The PDK used here is IHP SG13G2 with a modified .lib file: the timing, capacitance and power values were changed, while the .lef, .gds and wire RC files are unchanged. All results below are for the modified .lib, and differ from what the original PDK gives.

File: src/rtl/mem_stage.sv
// mem_stage: memory stage of the 5-stage RV32I pipeline.
//
// Takes the EX result (effective address) and forwarded rs2 value, performs
// loads/stores over a req/gnt/rvalid data-memory interface, and holds the
// pipeline with stall_o until the access completes.
//
// Ports:
//   clk_i, rst_i          clock, asynchronous active-high reset
//   valid_i               MEM holds a valid instruction
//   mem_read_c_i          instruction is a load
//   mem_write_c_i         instruction is a store
//   mem_size_c_i          0 byte, 1 half, 2 word (3 treated as word)
//   mem_unsigned_c_i      load zero-extends when set
//   alu_result_i          effective address / ALU result
//   store_data_i          rs2 value
//   dmem_*_o / dmem_*_i   data-memory request and response
//   mem_result_o          stage result for WB and MEM->EX forwarding
//   stall_o               freeze IF/ID/EX/MEM
//   misaligned_o          misaligned access seen; no request issued
//   dbg_state_o           current FSM state (IDLE=0, REQ=1, WAIT=2, DONE=3)
//
// Handshake: a request is live while dmem_req_o is high and its fields are
// held stable until the cycle dmem_gnt_i is sampled high; it is never
// withdrawn except by reset. Read data is accepted only in WAIT, on the
// cycle dmem_rvalid_i is high; rvalid seen in any other state is ignored.
module mem_stage #(
  parameter int DATA_W = 32,
  parameter int BE_W   = DATA_W / 8
) (
  input  logic              clk_i,
  input  logic              rst_i,
  input  logic              valid_i,
  input  logic              mem_read_c_i,
  input  logic              mem_write_c_i,
  input  logic [1:0]        mem_size_c_i,
  input  logic              mem_unsigned_c_i,
  input  logic [DATA_W-1:0] alu_result_i,
  input  logic [DATA_W-1:0] store_data_i,
  output logic              dmem_req_o,
  output logic              dmem_we_o,
  output logic [DATA_W-1:0] dmem_addr_o,
  output logic [BE_W-1:0]   dmem_be_o,
  output logic [DATA_W-1:0] dmem_wdata_o,
  input  logic              dmem_gnt_i,
  input  logic              dmem_rvalid_i,
  input  logic [DATA_W-1:0] dmem_rdata_i,
  output logic [DATA_W-1:0] mem_result_o,
  output logic              stall_o,
  output logic              misaligned_o,
  output logic [1:0]        dbg_state_o
);

  if (DATA_W != 32) begin : g_width_check
    $error("mem_stage supports DATA_W == 32 only");
  end

  typedef enum logic [1:0] {
    S_IDLE = 2'd0,
    S_REQ  = 2'd1,
    S_WAIT = 2'd2,
    S_DONE = 2'd3
  } state_t;

  state_t state_q, state_d;

  logic              access;
  logic              misaligned;
  logic              start;
  logic [BE_W-1:0]   be_next;
  logic [DATA_W-1:0] wdata_next;

  logic [1:0]        size_q;
  logic              unsigned_q;
  logic [1:0]        addr_lo_q;
  logic [DATA_W-1:0] load_q;
  logic [DATA_W-1:0] shifted;
  logic [DATA_W-1:0] load_ext;

  assign access     = valid_i & (mem_read_c_i | mem_write_c_i);
  // size 3 is illegal and behaves as a word, hence the test on size[1].
  assign misaligned = access &
                      (((mem_size_c_i == 2'd1) & alu_result_i[0]) |
                       (mem_size_c_i[1] & (alu_result_i[1:0] != 2'b00)));
  assign start        = access & ~misaligned;
  assign misaligned_o = misaligned;
  assign dbg_state_o  = state_q;

  always_comb begin
    be_next    = '1;
    wdata_next = store_data_i;
    case (mem_size_c_i)
      2'd0: begin
        be_next    = 4'b0001 << alu_result_i[1:0];
        wdata_next = {4{store_data_i[7:0]}};
      end
      2'd1: begin
        be_next    = 4'b0011 << alu_result_i[1:0];
        wdata_next = {2{store_data_i[15:0]}};
      end
      default: begin
        be_next    = '1;
        wdata_next = store_data_i;
      end
    endcase
  end

  // Load alignment uses the size/sign/offset latched at request time, so it
  // does not depend on upstream holding its inputs.
  assign shifted = dmem_rdata_i >> {addr_lo_q, 3'b000};

  always_comb begin
    load_ext = dmem_rdata_i;
    case (size_q)
      2'd0: load_ext = unsigned_q ? {{(DATA_W-8){1'b0}}, shifted[7:0]}
                                  : {{(DATA_W-8){shifted[7]}}, shifted[7:0]};
      2'd1: load_ext = unsigned_q ? {{(DATA_W-16){1'b0}}, shifted[15:0]}
                                  : {{(DATA_W-16){shifted[15]}}, shifted[15:0]};
      default: load_ext = dmem_rdata_i;
    endcase
  end

  always_comb begin
    state_d      = state_q;
    stall_o      = 1'b0;
    mem_result_o = alu_result_i;
    case (state_q)
      S_IDLE: begin
        if (start) begin
          state_d = S_REQ;
          stall_o = 1'b1;
        end
      end
      S_REQ: begin
        stall_o = 1'b1;
        if (dmem_gnt_i) state_d = dmem_we_o ? S_DONE : S_WAIT;
      end
      S_WAIT: begin
        stall_o = 1'b1;
        if (dmem_rvalid_i) state_d = S_DONE;
      end
      S_DONE: begin
        // Pipeline advances on this edge; the access still on the inputs
        // must not be re-issued, so go straight back to IDLE.
        state_d = S_IDLE;
        if (!dmem_we_o) mem_result_o = load_q;
      end
      default: state_d = S_IDLE;
    endcase
  end

  always_ff @(posedge clk_i or posedge rst_i) begin
    if (rst_i) begin
      state_q      <= S_IDLE;
      dmem_req_o   <= 1'b0;
      dmem_we_o    <= 1'b0;
      dmem_addr_o  <= '0;
      dmem_be_o    <= '0;
      dmem_wdata_o <= '0;
      size_q       <= 2'd0;
      unsigned_q   <= 1'b0;
      addr_lo_q    <= 2'd0;
      load_q       <= '0;
    end else begin
      state_q <= state_d;
      if (state_q == S_IDLE && start) begin
        dmem_req_o   <= 1'b1;
        dmem_we_o    <= mem_write_c_i;
        dmem_addr_o  <= {alu_result_i[DATA_W-1:2], 2'b00};
        dmem_be_o    <= be_next;
        dmem_wdata_o <= wdata_next;
        size_q       <= mem_size_c_i;
        unsigned_q   <= mem_unsigned_c_i;
        addr_lo_q    <= alu_result_i[1:0];
      end
      if (state_q == S_REQ && dmem_gnt_i) dmem_req_o <= 1'b0;
      if (state_q == S_WAIT && dmem_rvalid_i) load_q <= load_ext;
    end
  end

endmodule

File: config.mk
export PLATFORM = ihp-sg13g2
export DESIGN_NAME = mem_stage
export DESIGN_NICKNAME = d
export VERILOG_FILES = /design/src/rtl/mem_stage.sv
export SDC_FILE = /design/constraint.sdc
export NUM_CORES = 1
export LEC_CHECK = 0
export ABC_CLOCK_PERIOD_IN_PS = 1800
export BUFFER_PORTS_ARGS = -buffer_cell sg13g2_buf_2
export CELL_PAD_IN_SITES_DETAIL_PLACEMENT = 0
export CELL_PAD_IN_SITES_GLOBAL_PLACEMENT = 2
export CORE_ASPECT_RATIO = 0.9
export CORE_MARGIN = 20
export CORE_UTILIZATION = 29
export DETAILED_ROUTE_END_ITERATION = 10
export HOLD_SLACK_MARGIN = 0.1
export LIB_FILES = /design/modified/sg13g2_stdcell_typ_1p20V_25C.lib
export PLACE_DENSITY = 0.68
export SYNTH_ARGS = -nofsm -noshare
export SYNTH_HDL_FRONTEND = slang
export SYNTH_SLANG_ARGS = --single-unit
File: constraint.sdc
create_clock -name clk_i -period 1.8 [get_ports clk_i]
set_clock_uncertainty 0.15 [all_clocks]
set_input_delay 0.09 -clock clk_i [delete_from_list [all_inputs] [get_ports clk_i]]
set_output_delay 0.09 -clock clk_i [all_outputs]
set_load 0.005 [all_outputs]
File: ihp-sg13g2_excerpts/config.mk
# Excerpt of ihp-sg13g2/config.mk
# The design's config.mk overrides what is set with ?=.
export DONT_USE_CELLS += \
sg13g2_lgcp_1 \
sg13g2_sighold \
sg13g2_slgcp_1 \
sg13g2_dfrbp_2
export IO_PLACER_V ?= Metal2
export IO_PLACER_H ?= Metal3
export MIN_ROUTING_LAYER    ?= Metal2
export MAX_ROUTING_LAYER    ?= Metal5
File: ihp-sg13g2_excerpts/tech.lef
# Excerpt of ihp-sg13g2/lef/sg13g2_tech.lef
LAYER Metal2
  TYPE ROUTING ;
  DIRECTION VERTICAL ;
  PITCH 0.48 ;
  WIDTH 0.20 ;
END Metal2
LAYER Metal3
  TYPE ROUTING ;
  DIRECTION HORIZONTAL ;
  PITCH 0.42 ;
  WIDTH 0.20 ;
END Metal3
LAYER Metal4
  TYPE ROUTING ;
  DIRECTION VERTICAL ;
  PITCH 0.48 ;
  WIDTH 0.20 ;
END Metal4
LAYER Metal5
  TYPE ROUTING ;
  DIRECTION HORIZONTAL ;
  PITCH 0.42 ;
  WIDTH 0.20 ;
END Metal5
# Excerpt of ihp-sg13g2/lef/sg13g2_stdcell.lef
SITE CoreSite
  CLASS CORE ;
  SIZE 0.48 BY 3.78 ;
END CoreSite
File: ihp-sg13g2_excerpts/setRC.tcl
# Excerpt of ihp-sg13g2/setRC.tcl
# kohm/um and pF/um, for estimates until the routed wires are extracted.
set_layer_rc -layer Metal2 -resistance 2.53519E-03 -capacitance 1.69121E-04
set_layer_rc -layer Metal3 -resistance 1.54329E-03 -capacitance 1.82832E-04
set_layer_rc -layer Metal4 -resistance 6.31424E-04 -capacitance 1.66454E-04
set_layer_rc -layer Metal5 -resistance 6.84051E-04 -capacitance 8.57431E-05
set_wire_rc -signal -resistance 2.07259E-03 -capacitance 1.73072E-04
set_wire_rc -clock -resistance 2.48603E-03 -capacitance 1.44812E-04
File: ihp-sg13g2_excerpts/modified/cells.lib
/* modified .lib (not the original values) */
/* Excerpt of the modified library that the flow read. Cells: for some kinds of gate, the type with
   the most total area after synthesis of the first run. Some cells of the worst setup path after
   synthesis of the first run are included. Some of that path's arcs have their delay table, with
   only the index points near the path's slews and loads. Of an arc's conditions, only those that
   set its delay on the path are kept. The other tables are samples, cut to their first index
   points. Other cells, attributes and tables are omitted. */
/* /design/modified/sg13g2_stdcell_typ_1p20V_25C.lib (modified) */
library (sg13g2_stdcell_typ_1p20V_25C) {
  delay_model : table_lookup;
  capacitive_load_unit (1,pf);
  leakage_power_unit : "1pW";
  time_unit : "1ns";
  voltage_unit : "1V";
  nom_voltage : 1.2;
  power_lut_template (POWER_7x7ds1) {
    variable_1 : input_transition_time;
    variable_2 : total_output_net_capacitance;
  }
  lu_table_template (TIMING_DELAY_7x7ds1) {
    variable_1 : input_net_transition;
    variable_2 : total_output_net_capacitance;
  }
  power_lut_template (passive_POWER_7x1ds1) {
    variable_1 : input_transition_time;
  }
  cell (sg13g2_a22oi_1) {
    area : 10.8486;
    cell_leakage_power : 149.974;
    pin (Y) {
      direction : "output";
      function : "!((A1*A2)+(B1*B2))";
      max_capacitance : 0.3;
      timing () {
        related_pin : "B2";
        timing_sense : negative_unate;
        timing_type : combinational;
        when : "(A1 * !A2)";
        cell_rise (TIMING_DELAY_7x7ds1) {
          index_1 ("0.0186, 0.0966");
          index_2 ("0.001, 0.0234");
          values ( \
            "0.0478993, 0.177666", \
            "0.0751839, 0.21232" \
          );
        }
      }
    }
    pin (A1) {
      direction : "input";
      capacitance : 0.00434505;
    }
    pin (A2) {
      direction : "input";
      capacitance : 0.00433397;
    }
    pin (B1) {
      direction : "input";
      capacitance : 0.00425302;
    }
    pin (B2) {
      direction : "input";
      capacitance : 0.00422155;
    }
  }
  cell (sg13g2_and2_1) {
    area : 9.072;
    cell_leakage_power : 137.61;
    pin (X) {
      direction : "output";
      function : "(A*B)";
      max_capacitance : 0.3;
      timing () {
        related_pin : "A";
        timing_sense : positive_unate;
        timing_type : combinational;
        cell_rise (TIMING_DELAY_7x7ds1) {
          index_1 ("0.0186, 0.0966, 0.174");
          index_2 ("0.001, 0.0234");
          values ( \
            "0.0424304, 0.0864525", \
            "0.0630318, 0.107677", \
            "0.076551, 0.121725" \
          );
        }
      }
    }
    pin (A) {
      direction : "input";
      capacitance : 0.0031782;
    }
    pin (B) {
      direction : "input";
      capacitance : 0.00317015;
    }
  }
  cell (sg13g2_buf_16) {
    area : 45.36;
    cell_leakage_power : 1233;
    pin (X) {
      direction : "output";
      function : "A";
      max_capacitance : 4.8;
      internal_power () {
        related_pin : "A";
        rise_power (POWER_7x7ds1) {
          index_1 ("0.0186, 0.0966");
          index_2 ("0.001, 0.3744");
          values ( \
            "0.0373562, 0.0415713", \
            "0.0367688, 0.0396944" \
          );
        }
      }
    }
    pin (A) {
      direction : "input";
      capacitance : 0.0259158;
    }
  }
  cell (sg13g2_buf_2) {
    area : 9.072;
    pin (X) {
      direction : "output";
      function : "A";
      max_capacitance : 0.6;
      timing () {
        related_pin : "A";
        timing_sense : positive_unate;
        timing_type : combinational;
        cell_rise (TIMING_DELAY_7x7ds1) {
          index_1 ("0.0186, 0.0966, 0.174");
          index_2 ("0.001, 0.0468, 0.078");
          values ( \
            "0.0476581, 0.107272, 0.144472", \
            "0.0794821, 0.140015, 0.177174", \
            "0.100073, 0.161865, 0.199081" \
          );
        }
      }
    }
    pin (A) {
      direction : "input";
      capacitance : 0.00398128;
    }
  }
  cell (sg13g2_buf_8) {
    area : 23.5872;
    pin (X) {
      direction : "output";
      function : "A";
      max_capacitance : 2.4;
      timing () {
        related_pin : "A";
        timing_sense : positive_unate;
        timing_type : combinational;
        cell_rise (TIMING_DELAY_7x7ds1) {
          index_1 ("0.0186, 0.0966");
          index_2 ("0.001, 0.1872");
          values ( \
            "0.0474898, 0.109404", \
            "0.0796267, 0.142541" \
          );
        }
      }
    }
    pin (A) {
      direction : "input";
      capacitance : 0.01302;
    }
  }
  cell (sg13g2_dfrbpq_1) {
    area : 48.9888;
    cell_leakage_power : 316.52;
    pin (Q) {
      direction : "output";
      function : "IQ";
      max_capacitance : 0.3;
      timing () {
        related_pin : "CLK";
        timing_sense : non_unate;
        timing_type : rising_edge;
        cell_rise (TIMING_DELAY_7x7ds1) {
          index_1 ("0.0186, 0.0966");
          index_2 ("0.001, 0.0234, 0.039");
          values ( \
            "0.106292, 0.150658, 0.180113", \
            "0.13184, 0.176597, 0.206131" \
          );
        }
      }
    }
    pin (CLK) {
      direction : "input";
      capacitance : 0.00332362;
      internal_power () {
        rise_power (passive_POWER_7x1ds1) {
          index_1 ("0.0186, 0.0966, 0.174");
          values ( \
            "0.00607574, 0.00586328, 0.00587779" \
          );
        }
      }
    }
    pin (D) {
      direction : "input";
      capacitance : 0.00170354;
    }
    pin (RESET_B) {
      direction : "input";
      capacitance : 0.00610399;
    }
    ff (IQ,IQN) {
      clear : "RESET_B'";
      clocked_on : "CLK";
      next_state : "D";
    }
  }
  cell (sg13g2_inv_1) {
    area : 5.4432;
    cell_leakage_power : 70.5636;
    pin (Y) {
      direction : "output";
      function : "!(A)";
      max_capacitance : 0.3;
      timing () {
        related_pin : "A";
        timing_sense : negative_unate;
        timing_type : combinational;
        cell_rise (TIMING_DELAY_7x7ds1) {
          index_1 ("0.0186, 0.0966, 0.174");
          index_2 ("0.001, 0.0234, 0.039");
          values ( \
            "0.0117219, 0.0483912, 0.0730381", \
            "0.022705, 0.072606, 0.0982349", \
            "0.0281918, 0.0917871, 0.120405" \
          );
        }
      }
    }
    pin (A) {
      direction : "input";
      capacitance : 0.00430117;
    }
  }
  cell (sg13g2_mux2_1) {
    area : 18.144;
    cell_leakage_power : 234.022;
    pin (X) {
      direction : "output";
      function : "(!S*A0)+(S*A1)";
      max_capacitance : 0.3;
      internal_power () {
        related_pin : "S";
        rise_power (POWER_7x7ds1) {
          index_1 ("0.0186, 0.0966, 0.174");
          index_2 ("0.001, 0.0234");
          values ( \
            "0.00780602, 0.00813334", \
            "0.00772747, 0.00803819", \
            "0.00770064, 0.00795047" \
          );
        }
      }
    }
    pin (A0) {
      direction : "input";
      capacitance : 0.00367033;
    }
    pin (A1) {
      direction : "input";
      capacitance : 0.00380769;
    }
    pin (S) {
      direction : "input";
      capacitance : 0.00666641;
    }
  }
  cell (sg13g2_mux4_1) {
    area : 38.1024;
    pin (X) {
      direction : "output";
      function : "(A0*(!S0*!S1))+(A1*(S0*!S1))+(A2*(!S0*S1))+(A3*(S0*S1))";
      max_capacitance : 0.3;
      timing () {
        related_pin : "S0";
        timing_sense : negative_unate;
        timing_type : combinational;
        when : "(A2 * !A3 * S1)";
        cell_fall (TIMING_DELAY_7x7ds1) {
          index_1 ("0.0186, 0.0966");
          index_2 ("0.001, 0.0234");
          values ( \
            "0.161713, 0.228897", \
            "0.194575, 0.261642" \
          );
        }
      }
    }
    pin (A0) {
      direction : "input";
      capacitance : 0.00367277;
    }
    pin (A1) {
      direction : "input";
      capacitance : 0.00364286;
    }
    pin (A2) {
      direction : "input";
      capacitance : 0.00367099;
    }
    pin (A3) {
      direction : "input";
      capacitance : 0.00375251;
    }
    pin (S0) {
      direction : "input";
      capacitance : 0.0108884;
    }
    pin (S1) {
      direction : "input";
      capacitance : 0.00662383;
    }
  }
  cell (sg13g2_nand3_1) {
    area : 9.072;
    cell_leakage_power : 94.1596;
    pin (Y) {
      direction : "output";
      function : "!(A*B*C)";
      max_capacitance : 0.3;
      timing () {
        related_pin : "A";
        timing_sense : negative_unate;
        timing_type : combinational;
        cell_fall (TIMING_DELAY_7x7ds1) {
          index_1 ("0.0186, 0.0966");
          index_2 ("0.001, 0.0234");
          values ( \
            "0.0232827, 0.0955288", \
            "0.0367929, 0.115053" \
          );
        }
      }
    }
    pin (A) {
      direction : "input";
      capacitance : 0.00290857;
    }
    pin (B) {
      direction : "input";
      capacitance : 0.00303958;
    }
    pin (C) {
      direction : "input";
      capacitance : 0.00300896;
    }
  }
  cell (sg13g2_nor2b_1) {
    area : 9.072;
    cell_leakage_power : 126.35;
    pin (Y) {
      direction : "output";
      function : "!(A+!B_N)";
      max_capacitance : 0.3;
      timing () {
        related_pin : "A";
        timing_sense : negative_unate;
        timing_type : combinational;
        cell_rise (TIMING_DELAY_7x7ds1) {
          index_1 ("0.0186, 0.0966");
          index_2 ("0.001, 0.0234");
          values ( \
            "0.0335559, 0.159684", \
            "0.0553414, 0.193192" \
          );
        }
      }
    }
    pin (A) {
      direction : "input";
      capacitance : 0.00453139;
    }
    pin (B_N) {
      direction : "input";
      capacitance : 0.00351219;
    }
  }
  cell (sg13g2_o21ai_1) {
    area : 9.072;
    cell_leakage_power : 145.636;
    pin (Y) {
      direction : "output";
      function : "!((A1+A2)*B1)";
      max_capacitance : 0.3;
      timing () {
        related_pin : "A1";
        timing_sense : negative_unate;
        timing_type : combinational;
        cell_rise (TIMING_DELAY_7x7ds1) {
          index_1 ("0.0186, 0.0966, 0.174");
          index_2 ("0.001, 0.0234");
          values ( \
            "0.0614942, 0.205737", \
            "0.0877204, 0.235549", \
            "0.104773, 0.261064" \
          );
        }
      }
    }
    pin (A1) {
      direction : "input";
      capacitance : 0.00472017;
    }
    pin (A2) {
      direction : "input";
      capacitance : 0.00467684;
    }
    pin (B1) {
      direction : "input";
      capacitance : 0.00449348;
    }
  }
  cell (sg13g2_or4_1) {
    area : 14.5152;
    cell_leakage_power : 80.6709;
    pin (X) {
      direction : "output";
      function : "(A+B+C+D)";
      max_capacitance : 0.3;
      timing () {
        related_pin : "A";
        timing_sense : positive_unate;
        timing_type : combinational;
        cell_rise (TIMING_DELAY_7x7ds1) {
          index_1 ("0.0186, 0.0966, 0.174");
          index_2 ("0.001, 0.0234");
          values ( \
            "0.0358015, 0.0727112", \
            "0.0586339, 0.0954625", \
            "0.0744115, 0.111895" \
          );
        }
      }
    }
    pin (A) {
      direction : "input";
      capacitance : 0.0038559;
    }
    pin (B) {
      direction : "input";
      capacitance : 0.00372075;
    }
    pin (C) {
      direction : "input";
      capacitance : 0.00367194;
    }
    pin (D) {
      direction : "input";
      capacitance : 0.00354961;
    }
  }
  cell (sg13g2_tielo) {
    area : 7.2576;
    cell_leakage_power : 39.9151;
    pin (L_LO) {
      direction : "output";
      function : "0";
    }
  }
}
The following results are with the modified .lib, not the original.
# After elaboration in Yosys (flattened, before gate mapping)
# Index checks and enable logic that the tools add are counted.
[totals]
elab_cells = 55
out_inout_bits = 106
regBits = 107
input_bits = 106
[classes]
n_eq_ne = 8
mux = 16
reduce_logical = 10
bitwise = 8
shifts = 3
[ops]
columns = ["cell", "n"]
rows = [
  ["$mux 32", 4],
  ["$pmux 32 s2", 2],
  ["$shr 32x5->16", 1],
  ["$pmux 2 s4", 1],
  ["$pmux 4 s2", 1],
  ["$eq 2x1->1 const B", 3],
  ["$logic_not 2->1", 3],
  ["$mux 2", 3],
  ["$ne 2x2->1 const B", 3],
  ["$and 1x1->1", 5],
  ["$eq 2x2->1 const B", 2],
  ["$mux 1", 4],
  ["$reduce_bool 2->1", 2],
  ["$shl 1x2->4 const A", 1],
  ["$shl 2x2->4 const A", 1],
  ["$logic_and 1x1->1", 3],
  ["$reduce_and 3->1", 1],
  ["$or 1x1->1", 2],
  ["$pmux 1 s2", 1],
  ["$reduce_or 2->1", 1],
  ["$not 1->1", 1],
]

# Logic depth before layout (Yosys ltp)
# Gate-level depths: netlist of the first run.
[logic_depth]
depth_word = 9
ltp_mapped = 7
ltp_nobuf = 4

# Least setup slack after synthesis of the first run
# Ideal clock, no wire load.
[synth_path]
path_kind = "flip-flop to flip-flop"
from = "register addr_lo_q[1]"
to = "register load_q[16]"
path_slack_ns = 0.862
arrival_time_ns = 0.708
setup_time_ns = 0.080
path_stages_with_launch = 7
path_cell_list = "dfrbpq_1 > buf_8 > mux4_1 > a22oi_1 > buf_2 > buf_8 > nand3_1"
[synth_between]
elab_chain_len = 3
[synth_rtl]
columns = ["element", "line_no", "rtl"]
rows = [
  ["start, declared", "74", "logic [1:0] addr_lo_q;"],
  ["start signal, assigned", "173", "addr_lo_q <= alu_result_i[1:0];"],
  ["$shr 32x5->16 *", "109", "assign shifted = dmem_rdata_i >> {addr_lo_q, 3'b000};"],
  ["$mux 32 (on tied branches)", "116, 114", ""],
  ["$pmux 32 s2 *", "113", "case (size_q)"],
  ["end signal, assigned", "176", "if (state_q == S_WAIT && dmem_rvalid_i) load_q <= load_ext;"],
  ["end, declared", "75", "logic [DATA_W-1:0] load_q;"],
]
# Every way passes the cells marked *; elsewhere a longest branch is shown, timed or not.
# A chain may end at the register's enable or synchronous reset.

# Worst setup path in the final report of the first run
[layout_path]
from = "input port valid_i"
to = "register dmem_wdata_o[2]"
[layout_between]
elab_chain_len = 5
[layout_rtl]
columns = ["element", "line_no", "rtl"]
rows = [
  ["start, declared", "32", "input logic valid_i,"],
  ["$and 1x1->1 *", "79", "assign access = valid_i & (mem_read_c_i | mem_write_c_i);"],
  ["$and 1x1->1", "81", "assign misaligned = access &"],
  ["$not 1->1", "84", "assign start = access & ~misaligned;"],
  ["$and 1x1->1 *", "84", ""],
  ["$logic_and 1x1->1 *", "165", "if (state_q == S_IDLE && start) begin"],
  ["end signal, assigned", "170", "dmem_wdata_o <= wdata_next;"],
  ["end, declared", "43", "output logic [DATA_W-1:0] dmem_wdata_o,"],
]
# Marked as above.

# Use of the excerpt's cells after synthesis of the first run
[synth_cell_usage]
columns = ["lib_cell", "n", "total_area_um2"]
rows = [
  ["dfrbpq_1", 107, 5241.8],
  ["mux2_1", 140, 2540.2],
  ["buf_16", 8, 362.9],
  ["nand3_1", 35, 317.5],
  ["o21ai_1", 29, 263.1],
  ["a22oi_1", 18, 195.3],
  ["buf_2", 12, 108.9],
  ["nor2b_1", 11, 99.8],
  ["inv_1", 14, 76.2],
  ["and2_1", 8, 72.6],
  ["buf_8", 3, 70.8],
  ["mux4_1", 1, 38.1],
  ["or4_1", 1, 14.5],
  ["tielo", 1, 7.3],
  ["other types (19)", 87, 825.6],
  ["total", 475, 10234.4],
]

# Worst setup path after synthesis of the first run, arc by arc
# Ideal clock, no wire load.
[synth_launch]
path_kind = "flip-flop to flip-flop"
launch_clk_at_ns = 0.0000
[synth_path_arcs]
columns = ["lib_cell", "arc", "edges", "input_transition_ns", "load_cap_pF", "cell_delay_ns", "t_out_ns"]
rows = [
  ["dfrbpq_1", "CLK to Q", "rise to rise", 0.0000, 0.0132, 0.1244, 0.1244],
  ["buf_8", "A to X", "rise to rise", 0.0436, 0.0588, 0.0771, 0.2015],
  ["mux4_1", "S0 to X", "rise to fall", 0.0368, 0.0153, 0.2122, 0.4137],
  ["a22oi_1", "B2 to Y", "fall to rise", 0.0631, 0.0040, 0.0817, 0.4954],
  ["buf_2", "A to X", "rise to rise", 0.0754, 0.0309, 0.1102, 0.6056],
  ["buf_8", "A to X", "rise to rise", 0.0631, 0.0294, 0.0754, 0.6810],
  ["nand3_1", "A to Y", "rise to fall", 0.0255, 0.0017, 0.0268, 0.7078],
]
[synth_capture]
arrival_time_ns = 0.7078
required_time_ns = 1.5695
path_slack_ns = 0.8617

The following results are with the modified .lib, not the original.
==> results of run 1 <==
[worst max path at each step]
stage / end / slack, ns
2_1_floorplan: addr_lo_q[0] / 0.22
3_3_place_gp: load_q[21] / 0.48
3_5_place_dp: load_q[20] / 0.46
4_1_cts: dmem_addr_o[28] / 0.04
5_1_grt: dmem_wdata_o[2] / -0.04
6_report: dmem_wdata_o[2] / 0.009
[layout make-up]
cell class,count,area [um2],share of cell area [%]
tie,2,14.5,0.0863
clock buffer,22,786,4.67
sequential,107,5240,31.2
timing repair buffer,521,6460,38.4
inverter,15,87.1,0.518
multi-input combinational,314,4230,25.1
[state kept, by name, indices dropped and copies added, names as in the netlist]
register and count:
dmem_be_o 4, dbg_state_o 2, unsigned_q 1, dmem_we_o 1
addr_lo_q 2, size_q 2, dmem_wdata_o 32, dmem_req_o 1
load_q 32, dmem_addr_o 30
[where the power goes]
group | internal, mW | switching [mW]
logic | 1.66 | 1.51
clock network | 0.700 | 0.877
registers | 2.63 | 0.603
total | 4.99 | 2.99
[cells by family (layout without fill, tap and decap cells)]
logic type,Yosys count,after routing,share of synthesized area (%)
AND/OR/NAND/NOR,107,107,9.41
multiplexers,141,141,25.2
buffers and inverters,53,558,7.43
flip-flops,107,107,51.2
AO/OA/AOI/OAI,66,66,6.68
other,1,2,0.0709
[layout by cell type (no fill, tap or decap), types with 2 or more instances in the layout]
master,n
sg13g2_buf_8,2
sg13g2_o21ai_1,29
sg13g2_nand2_1,30
sg13g2_nor3_1,2
sg13g2_dlygate4sd3_1,249
sg13g2_mux2_1,140
sg13g2_nor2_2,4
sg13g2_nand3b_1,2
sg13g2_tielo,2
sg13g2_nand3_1,35
sg13g2_buf_1,55
sg13g2_a22oi_1,18
sg13g2_nand2b_1,3
sg13g2_nor2b_1,11
sg13g2_nor4_1,2
sg13g2_buf_2,220
sg13g2_a21oi_2,2
sg13g2_nor2_1,3
sg13g2_and2_1,8
sg13g2_a21oi_1,9
sg13g2_a221oi_1,7
sg13g2_inv_1,14
sg13g2_nor2b_2,2
sg13g2_dfrbpq_1,107
sg13g2_buf_16,16
[layer usage]
metal	vias up	part of all wire, %
Metal5	-	0
Metal4	0	0.87
Metal3	48	47
Metal2	2434	52
Metal1	2796	-
[repair_timing]
item	CTS	global route
setup endpoints to repair	0	14
endpoints found under the hold margin	112	61
resized for setup	0	3
hold buffers	147	102
[per-stage QoR]
| stage | cells | instance area [um2] | hold WS [ns] |
|---|---|---|---|
| 2_1_floorplan | 476 | 10200 | 0.00297 |
| 3_3_place_gp | 710 | 12000 | 0.0298 |
| 3_5_place_dp | 710 | 12000 | 0.0330 |
| 4_1_cts | 879 | 15100 | -0.205 |
| 5_1_grt | 981 | 16800 | 0.100 |
| 6_report | 981 | 16800 | 0.0845 |
==> flow_metrics.env, run 1 <==
export IMPL_outcome="finished with violations"
export IMPL_violations="max-fanout violations"
export IMPL_gr_overflow_total=0
export IMPL_worst_path_dominant_cell_family="buffers and inverters"
export IMPL_synth_top_area_cell="sg13g2_dfrbpq_1"
export IMPL_cts_htree_levels=4
export IMPL_fin_nets=1084
export IMPL_io_buffer_count=209
export IMPL_drv_slew=0
export IMPL_cp_start_kind="input port"
export IMPL_hold_violations=0
export IMPL_max_freq_ghz=0.558
export IMPL_timing_hold_worst_endpoint="dmem_be_o[2]"
export IMPL_die_span_x_um=238
export IMPL_grt_use_total_pct=7.45
export IMPL_min_period_ns=1.79
export IMPL_path_class="in -> reg"
export IMPL_antenna_cells=0
export IMPL_post_dp_hpwl_um=22300
export IMPL_global_route_wire_length_before_repair_um=43000
export IMPL_num_vias=5278
export IMPL_cts_root_buffer="sg13g2_buf_8"
export IMPL_post_synth_top_count_cell="sg13g2_mux2_1"
export IMPL_setup_total_negative_slack_ns=0
export IMPL_route_detailed_drc=0
export IMPL_design_die_area_mm2=0.0519
export IMPL_cts_inserted_buffers=17
export IMPL_metal4WireLength_um=266
export IMPL_avgSynthCellArea_um2=21.5
export IMPL_netlist_area_leader_share_pct=51.2
export IMPL_total_power_draw_mw=7.98
export IMPL_cellLeakagePower_nw=923
export IMPL_gr_max_usage_layer="Metal2"
export IMPL_synth_top_cells_by_count="140 x sg13g2_mux2_1, 107 x sg13g2_dfrbpq_1, 35 x sg13g2_nand3_1"
export IMPL_worstHoldPathType="reg -> reg"
export IMPL_r2r_worst_path_cells=5
export IMPL_number_of_antenna_violations_at_the_first_check_in_global_routing=0
export IMPL_placementRows=46
export IMPL_final_layout_size_suffix_gt1_share_pct=25.4
export IMPL_post_synth_inst_count=475
export IMPL_cts_tree="done"
export IMPL_core_area_mm2=0.0344
export IMPL_synth_flop_cell="sg13g2_dfrbpq_1"
export IMPL_cap_viol_max_count=0
export IMPL_hold_depth=1
export IMPL_postSynthRegisterBits=107
export IMPL_route_final_wire_length_um=30600
export IMPL_timing_rr_start="addr_lo_q[1]"
export IMPL_critPathLaunch="valid_i"
export IMPL_arrival_ns=1.87
export IMPL_layout_area_overhead_vs_synth_pct=64.3
export IMPL_die_h_um=218
export IMPL_global_route_track_usage_on_metal3_pct=13.2
export IMPL_r2r_slack_ns=0.18
export IMPL_floorplan_initialDensity_pct=29.8
export IMPL_postLayoutSetupSlackWorst_ns=0.00856
export IMPL_grt_pass1_vias=5552
export IMPL_cpMaxStageDelayCell="sg13g2_dlygate4sd3_1"
export IMPL_share_of_the_cycle_needed_by_the_critical_path_after_routing_pct=99.5
export IMPL_distinct_cells_synth=33
export IMPL_grt_max_degree=17
export IMPL_max_slew_worst_pin_slew_ns=0.359
export IMPL_max_stage_delay_ns=0.37
export IMPL_groute_layer_metal2_usage_pct=17.0
export IMPL_post_place_ws_ns=0.464
export IMPL_critical_path_buf_inv_count=6
export IMPL_ctsLongestPathBuffers=2
export IMPL_wl_per_cell_um=31.2
export IMPL_cts_num_sinks=107
export IMPL_drt_pre_antenna_iters=4
export IMPL_synthesis_yosys_warnings=1
export IMPL_worstSetupEndpointType="flop"
export IMPL_number_of_drc_markers_in_iteration_0=227
export IMPL_finalSetupViolations=0
export IMPL_via_per_inst=5.38
export IMPL_gp_routability_congestion=0.599
export IMPL_max_fanout_violation_count=1
export IMPL_antenna_violating_nets_post_route=0
export IMPL_number_of_tap_instances=0
export IMPL_top_area_cells_in_the_synthesized_netlist="sg13g2_dfrbpq_1 51%, sg13g2_mux2_1 25%, sg13g2_buf_16 3.5%"
export IMPL_pwr_density_mw_per_mm2=475
export IMPL_clk_pin_slew_worst_paths_ns=0.03
export IMPL_postCtsSetupBuffers=0
export IMPL_critical_path_stages=9
export IMPL_mappedNetlistArea_mm2=0.0102
export IMPL_vdd_ir_drop_worst_uv=9550
export IMPL_synth_seq_area_share_pct=51.2
export IMPL_route_layer_metal2_wl_um=15900
export IMPL_worstPathCellList="dlygate4sd3_1, buf_2, o21ai_1, dlygate4sd3_1, or4_1, buf_2, buf_2, mux2_1, dlygate4sd3_1"
export IMPL_filler_cell_count=1919
export IMPL_beginning_of_the_worst_hold_path="dmem_be_o[2]"
export IMPL_ioPinCount=212
export IMPL_clk_latency_ns=0.30
export IMPL_routed_wl_metal3_um=14500
export IMPL_timing_slew_headroom_pct=85.7
export IMPL_layout_core_utilization_pct=48.9
export IMPL_critical_path_required_ns=1.87
export IMPL_crit_fanout=8
export IMPL_use_metal4_pct=0.00841
export IMPL_crit_reg2reg_capture="load_q[21]"
Note: power is estimated with default switching activity, not from simulation.
==> run 2, diff against run 1 <==
--- a/constraint.sdc
+++ b/constraint.sdc
@@ -4,2 +4,2 @@
 set_output_delay 0.09 -clock clk_i [all_outputs]
-set_load 0.005 [all_outputs]
+set_load 0.01 [all_outputs]
The following results are with the modified .lib, not the original.
==> run 2 against run 1 <==
Register-to-register slack worse by 0.04 ns. The flow still finishes with violations (max-fanout violations). Design area down 0.33%. Critical path depth unchanged. Die area unchanged. Largest cell class unchanged. Non-clock buffer count down 3. Clock power about the same. Global-route usage about the same. Flip-flop and latch count unchanged. Total power up 1.9%. Highest routed layer unchanged.
==> flow_metrics.env, run 2 (same netlist as run 1, synthesis figures left out) <==
export IMPL_gr_overflow_total=0
export IMPL_antenna_cells=0
export IMPL_violations="max-fanout violations"
export IMPL_setup_total_negative_slack_ns=0
export IMPL_max_stage_delay_ns=0.36
export IMPL_floorplan_initialDensity_pct=29.8
export IMPL_hold_violations=0
export IMPL_global_route_wire_length_before_repair_um=42900
export IMPL_timing_slew_headroom_pct=84.9
export IMPL_number_of_antenna_violations_at_the_first_check_in_global_routing=0
export IMPL_drt_pre_antenna_iters=4
export IMPL_critPathCapture="dmem_wdata_o[5]"
export IMPL_via_per_inst=5.38
export IMPL_worstHoldPathType="reg -> reg"
export IMPL_power_switching_mw=3.14
export IMPL_crit_fanout=8
export IMPL_r2r_slack_ns=0.14
export IMPL_number_of_tap_instances=0
export IMPL_cts_root_buffer="sg13g2_buf_8"
export IMPL_finalSetupViolations=0
export IMPL_metal4WireLength_um=217
export IMPL_route_detailed_drc=0
export IMPL_grt_use_total_pct=7.42
export IMPL_gp_routability_congestion=0.597
export IMPL_fin_nets=1081
export IMPL_p_clk_share_pct=19.1
export IMPL_route_final_wire_length_um=30700
export IMPL_total_power_draw_mw=8.13
export IMPL_cts_tree="done"
export IMPL_die_span_x_um=238
export IMPL_die_h_um=218
export IMPL_comb_power_share_pct=41.0
export IMPL_cts_num_sinks=107
export IMPL_sequential_cell_area_mm2=0.00524
export IMPL_clk_latency_ns=0.30
export IMPL_antenna_violating_nets_post_route=0
export IMPL_max_fanout_violation_count=1
export IMPL_post_dp_cell_area_mm2=0.0119
export IMPL_critical_path_stages=9
export IMPL_grt_pass1_vias=5505
export IMPL_worstPathCellList="dlygate4sd3_1, buf_2, o21ai_1, dlygate4sd3_1, or4_1, buf_2, buf_2, mux2_1, dlygate4sd3_1"
export IMPL_cts_inserted_buffers=17
export IMPL_placementRows=46
export IMPL_unrepaired_setup_endpoints_after_global_routing="false"
export IMPL_grt_max_degree=17
export IMPL_finalNonFillerCells=978
export IMPL_min_period_ns=1.75
export IMPL_num_vias=5259
export IMPL_cellLeakagePower_nw=922
export IMPL_path_class="in -> reg"
export IMPL_clk_pin_slew_worst_paths_ns=0.03
export IMPL_layout_cells_most_common_list="246 x sg13g2_dlygate4sd3_1, 216 x sg13g2_buf_2, 140 x sg13g2_mux2_1"
export IMPL_route_layer_metal2_wl_um=16000
export IMPL_r2r_worst_path_cells=6
export IMPL_routed_wl_metal3_um=14500
export IMPL_filler_cell_count=1945
export IMPL_cp_start_kind="input port"
export IMPL_share_of_the_cycle_needed_by_the_critical_path_after_routing_pct=97.3
export IMPL_ctsLongestPathBuffers=2
export IMPL_worstSetupEndpointType="flop"
export IMPL_vdd_ir_drop_worst_uv=10700
export IMPL_multi_input_comb_area_mm2=0.00423
export IMPL_critical_path_required_ns=1.87
export IMPL_layout_area_overhead_vs_synth_pct=63.8
export IMPL_post_dp_hpwl_um=22500
export IMPL_power_sequential_fraction_pct=39.9
export IMPL_worst_path_dominant_cell_family="buffers and inverters"
export IMPL_cpMaxStageDelayCell="sg13g2_dlygate4sd3_1"
export IMPL_post_route_cell_area_mm2=0.0168
export IMPL_wl_per_cell_um=31.4
export IMPL_ioPinCount=212
export IMPL_cap_viol_max_count=0
export IMPL_arrival_ns=1.83
export IMPL_number_of_drc_markers_in_iteration_0=175
export IMPL_core_area_mm2=0.0344
export IMPL_design_die_area_mm2=0.0519
export IMPL_drv_slew=0
export IMPL_final_layout_size_suffix_gt1_share_pct=25.1
export IMPL_critical_path_buf_inv_count=6
export IMPL_crit_reg2reg_capture="load_q[11]"
export IMPL_layout_commonest_cell="sg13g2_dlygate4sd3_1"
export IMPL_power_share_switching_pct=38.7
export IMPL_max_freq_ghz=0.571
export IMPL_timing_rr_start="addr_lo_q[1]"
export IMPL_critPathLaunch="valid_i"
export IMPL_outcome="finished with violations"
export IMPL_p_int_mw=4.99
export IMPL_pwr_density_mw_per_mm2=485
export IMPL_biggestRegsByFlops="dmem_wdata_o: 32 flops, load_q: 32 flops, dmem_addr_o: 30 flops"
export IMPL_max_slew_worst_pin_slew_ns=0.377
export IMPL_cts_htree_levels=4
export IMPL_post_place_cells=710
export IMPL_io_buffer_count=209
## run 2: power groups by stage
stage	Clock [mW]	Sequential, mW	Combinational, mW
floorplan	0	3.17	1.61
detailed placement	0	3.25	2.57
finish	1.55	3.25	3.33
CTS	1.60	3.25	3.02
global route	1.69	3.36	3.64
global placement	0	3.25	2.51
## run 2: cell type report
| class | count | share of cell area (%) |
|---|---|---|
| tie | 2 | 0.0866 |
| timing repair buffer | 518 | 38.2 |
| clock buffer | 22 | 4.69 |
| inverter | 15 | 0.520 |
| multi-input combinational | 314 | 25.2 |
| sequential | 107 | 31.3 |
## run 2: how the worst min path moves through the flow
stage	slack, ns	cells past startpoint	endpoint	startpoint
after global placement	0.03	2	dmem_req_o	dmem_req_o
after detailed placement	0.04	2	dmem_req_o	dmem_req_o
after CTS	-0.20	2	dmem_addr_o[31]	alu_result_i[31]
after floorplan	0.003	2	dbg_state_o[1]	dmem_gnt_i
final	0.08	1	dmem_wdata_o[25]	dmem_wdata_o[25]
after global routing	0.1	1	dmem_wdata_o[25]	dmem_wdata_o[25]
## run 2: what timing repair did
| action | 4_1_cts | 5_1_grt |
|---|---|---|
| setup endpoints to repair | 0 | 12 |
| endpoints found under the hold margin | 114 | 62 |
| resized for setup | 0 | 3 |
| hold buffers | 147 | 99 |
| setup buffers | 0 | 0 |
## run 2: worst reg2reg max path, stage by stage (launching register included)
cell and delay [ns]:
sg13g2_dfrbpq_1 0.24, sg13g2_buf_1 0.24, sg13g2_inv_4 0.04, sg13g2_nor4_2 0.28, sg13g2_a221oi_1 0.20, sg13g2_a22oi_1 0.10
sg13g2_dlygate4sd3_1 0.33
## run 2: through the flow
step	util (%)	hold slack [ns]	setup WS [ns]
3_5_place_dp	34.8	0.0356	0.451
5_1_grt	48.7	0.0987	0.0000597
6_report	48.7	0.0842	0.0479
2_1_floorplan	-	0.00297	0.224
3_3_place_gp	34.8	0.0301	0.464
4_1_cts	44.0	-0.199	0.0336
## run 2: metal layers
layer,up-vias,share of wire (%),global-route usage [%]
Metal1,2790,-,-
Metal2,2433,52,16.9
Metal4,0,0.71,0
Metal3,36,47,13.1
Metal5,-,0,0
==> run 3, diff against run 2 <==
Settings changed: CORE_ASPECT_RATIO 0.9 to 1.75.
The following results are with the modified .lib, not the original.
==> run 3 against run 2 <==
The run still ends with max-fanout violations unresolved. Highest routed layer unchanged. First-iteration DRC count up 47%. Largest cell class unchanged. Worst hold slack worse by 0.00092 ns. Critical path depth unchanged.
==> flow_metrics.env, run 3 (same netlist as run 1, synthesis figures left out) <==
export IMPL_worstPathCellList="dlygate4sd3_1, buf_2, buf_1, buf_1, buf_1, o21ai_1, dlygate4sd3_1, mux2_1, dlygate4sd3_1"
export IMPL_finalSetupViolations=0
export IMPL_cts_inserted_buffers=17
export IMPL_drv_slew=0
export IMPL_number_of_tap_instances=0
export IMPL_path_class="in -> reg"
export IMPL_antenna_cells=0
export IMPL_layout_cells_most_common_list="248 x sg13g2_dlygate4sd3_1, 218 x sg13g2_buf_2, 140 x sg13g2_mux2_1"
export IMPL_setup_total_negative_slack_ns=0
export IMPL_beginning_of_the_worst_hold_path="dmem_be_o[0]"
export IMPL_p_clk_share_pct=19.5
export IMPL_post_dp_hpwl_um=23300
export IMPL_grt_pass1_vias=5661
export IMPL_cap_viol_max_count=0
export IMPL_cpMaxStageDelayCell="sg13g2_dlygate4sd3_1"
export IMPL_cts_root_buffer="sg13g2_buf_8"
export IMPL_clk_pin_slew_worst_paths_ns=0.03
export IMPL_die_h_um=289
export IMPL_ctsLongestPathBuffers=2
export IMPL_vdd_ir_drop_worst_uv=17800
export IMPL_design_die_area_mm2=0.0525
export IMPL_via_per_inst=5.53
export IMPL_critical_path_required_ns=1.88
export IMPL_ioPinCount=212
export IMPL_pwr_density_mw_per_mm2=483
export IMPL_max_freq_ghz=0.569
export IMPL_timing_rr_start="addr_lo_q[1]"
export IMPL_grt_max_degree=17
export IMPL_cts_tree="done"
export IMPL_power_sequential_fraction_pct=39.4
export IMPL_fin_nets=1087
export IMPL_grt_use_total_pct=7.64
export IMPL_core_area_mm2=0.0348
export IMPL_crit_fanout=8
export IMPL_arrival_ns=1.84
export IMPL_power_share_switching_pct=38.9
export IMPL_gp_routability_congestion=0.569
export IMPL_floorplan_initialDensity_pct=29.4
export IMPL_global_route_wire_length_before_repair_um=43900
export IMPL_fin_worst_hold_slack_ns=0.0833
export IMPL_comb_power_share_pct=41.1
export IMPL_hold_violations=0
export IMPL_antenna_violating_nets_post_route=0
export IMPL_finalNonFillerCells=984
export IMPL_io_buffer_count=209
export IMPL_max_stage_delay_ns=0.33
export IMPL_timing_slew_headroom_pct=85.5
export IMPL_gr_overflow_total=0
export IMPL_share_of_the_cycle_needed_by_the_critical_path_after_routing_pct=97.6
export IMPL_biggestRegsByFlops="dmem_wdata_o: 32 flops, load_q: 32 flops, dmem_addr_o: 30 flops"
export IMPL_num_vias=5446
export IMPL_worst_path_dominant_cell_family="buffers and inverters"
export IMPL_critPathLaunch="mem_size_c_i[1]"
export IMPL_layout_commonest_cell="sg13g2_dlygate4sd3_1"
export IMPL_min_period_ns=1.76
export IMPL_wl_per_cell_um=31.2
export IMPL_r2r_slack_ns=0.10
export IMPL_max_fanout_violation_count=1
export IMPL_placementRows=65
export IMPL_p_int_mw=4.97
export IMPL_outcome="finished with violations"
export IMPL_number_of_drc_markers_in_iteration_0=258
export IMPL_max_slew_worst_pin_slew_ns=0.363
export IMPL_violations="max-fanout violations"
export IMPL_cts_resized=0
export IMPL_worstSetupEndpointType="flop"
export IMPL_number_of_antenna_violations_at_the_first_check_in_global_routing=0
export IMPL_route_detailed_drc=0
export IMPL_layout_area_overhead_vs_synth_pct=64.4
export IMPL_clk_latency_ns=0.31
export IMPL_cts_htree_levels=4
export IMPL_final_layout_size_suffix_gt1_share_pct=25.1
export IMPL_cts_num_sinks=107
export IMPL_die_span_x_um=182
export IMPL_critical_path_buf_inv_count=7
export IMPL_cp_start_kind="input port"
export IMPL_post_place_cells=714
export IMPL_route_final_wire_length_um=30700
export IMPL_worstHoldPathType="reg -> reg"
export IMPL_power_switching_mw=3.16
export IMPL_drt_pre_antenna_iters=4
export IMPL_cellLeakagePower_nw=940
-- run 3: changes by cell type in the layout (fill, tap and decap cells not counted), sizes merged --
| cell | change |
|---|---|
| buf | +4 |
| dlygate4sd3 | +2 |
-- run 3: timing repair --
action                                 4_1_cts  5_1_grt
hold buffers                               149       99
endpoints found under the hold margin      128       79
setup buffers                                0        0
-- run 3: metal layers --
metal	part of all wire (%)	wire length, um	global-route usage (%)	vias to the layer above
Metal5	0	0	0	-
Metal4	2.4	741	0	0
Metal3	43	13100	11.7	98
Metal2	55	16900	19.7	2542
Metal1	-	-	-	2806
-- run 3: final cells by class --
| class | instances | area, um2 |
|---|---|---|
| Multi-Input combinational cell | 314 | 4230 |
| Timing Repair Buffer | 524 | 6470 |
| Inverter | 15 | 87.1 |
| Fill cell | 1959 | 18000 |
| Tie cell | 2 | 14.5 |
| Clock buffer | 22 | 786 |
| Sequential cell | 107 | 5240 |
-- run 3: metrics by stage --
| step | power, mW | worst slack [ns] | area [um2] | utilization, % |
|---|---|---|---|---|
| finish | 8.14 | 0.0431 | 16800 | 48.4 |
| global placement | 5.80 | 0.461 | 12000 | 34.5 |
| CTS | 7.90 | 0.0911 | 15200 | 43.7 |
| floorplan | 4.78 | 0.224 | 10200 | - |
| global route | 8.70 | -0.000924 | 16800 | 48.4 |
| detailed placement | 5.85 | 0.414 | 12000 | 34.5 |
-- run 3: worst paths after layout --
kind                       cells past startpoint               end
min reg2reg                                    1      dmem_be_o[0]
max reg2reg                                    6        load_q[12]
min                                            1      dmem_be_o[0]
max in group asynchronous                      6   dmem_addr_o[13]
max                                            9  dmem_wdata_o[29]
min in group asynchronous                      4        load_q[13]
-- run 3: power by group through the flow --
stage	combinational (mW)	clock, mW	sequential [mW]
after CTS	3.04	1.63	3.23
after floorplan	1.61	0	3.17
final	3.34	1.58	3.21
after global placement	2.58	0	3.22
after global routing	3.67	1.72	3.31
after detailed placement	2.62	0	3.22
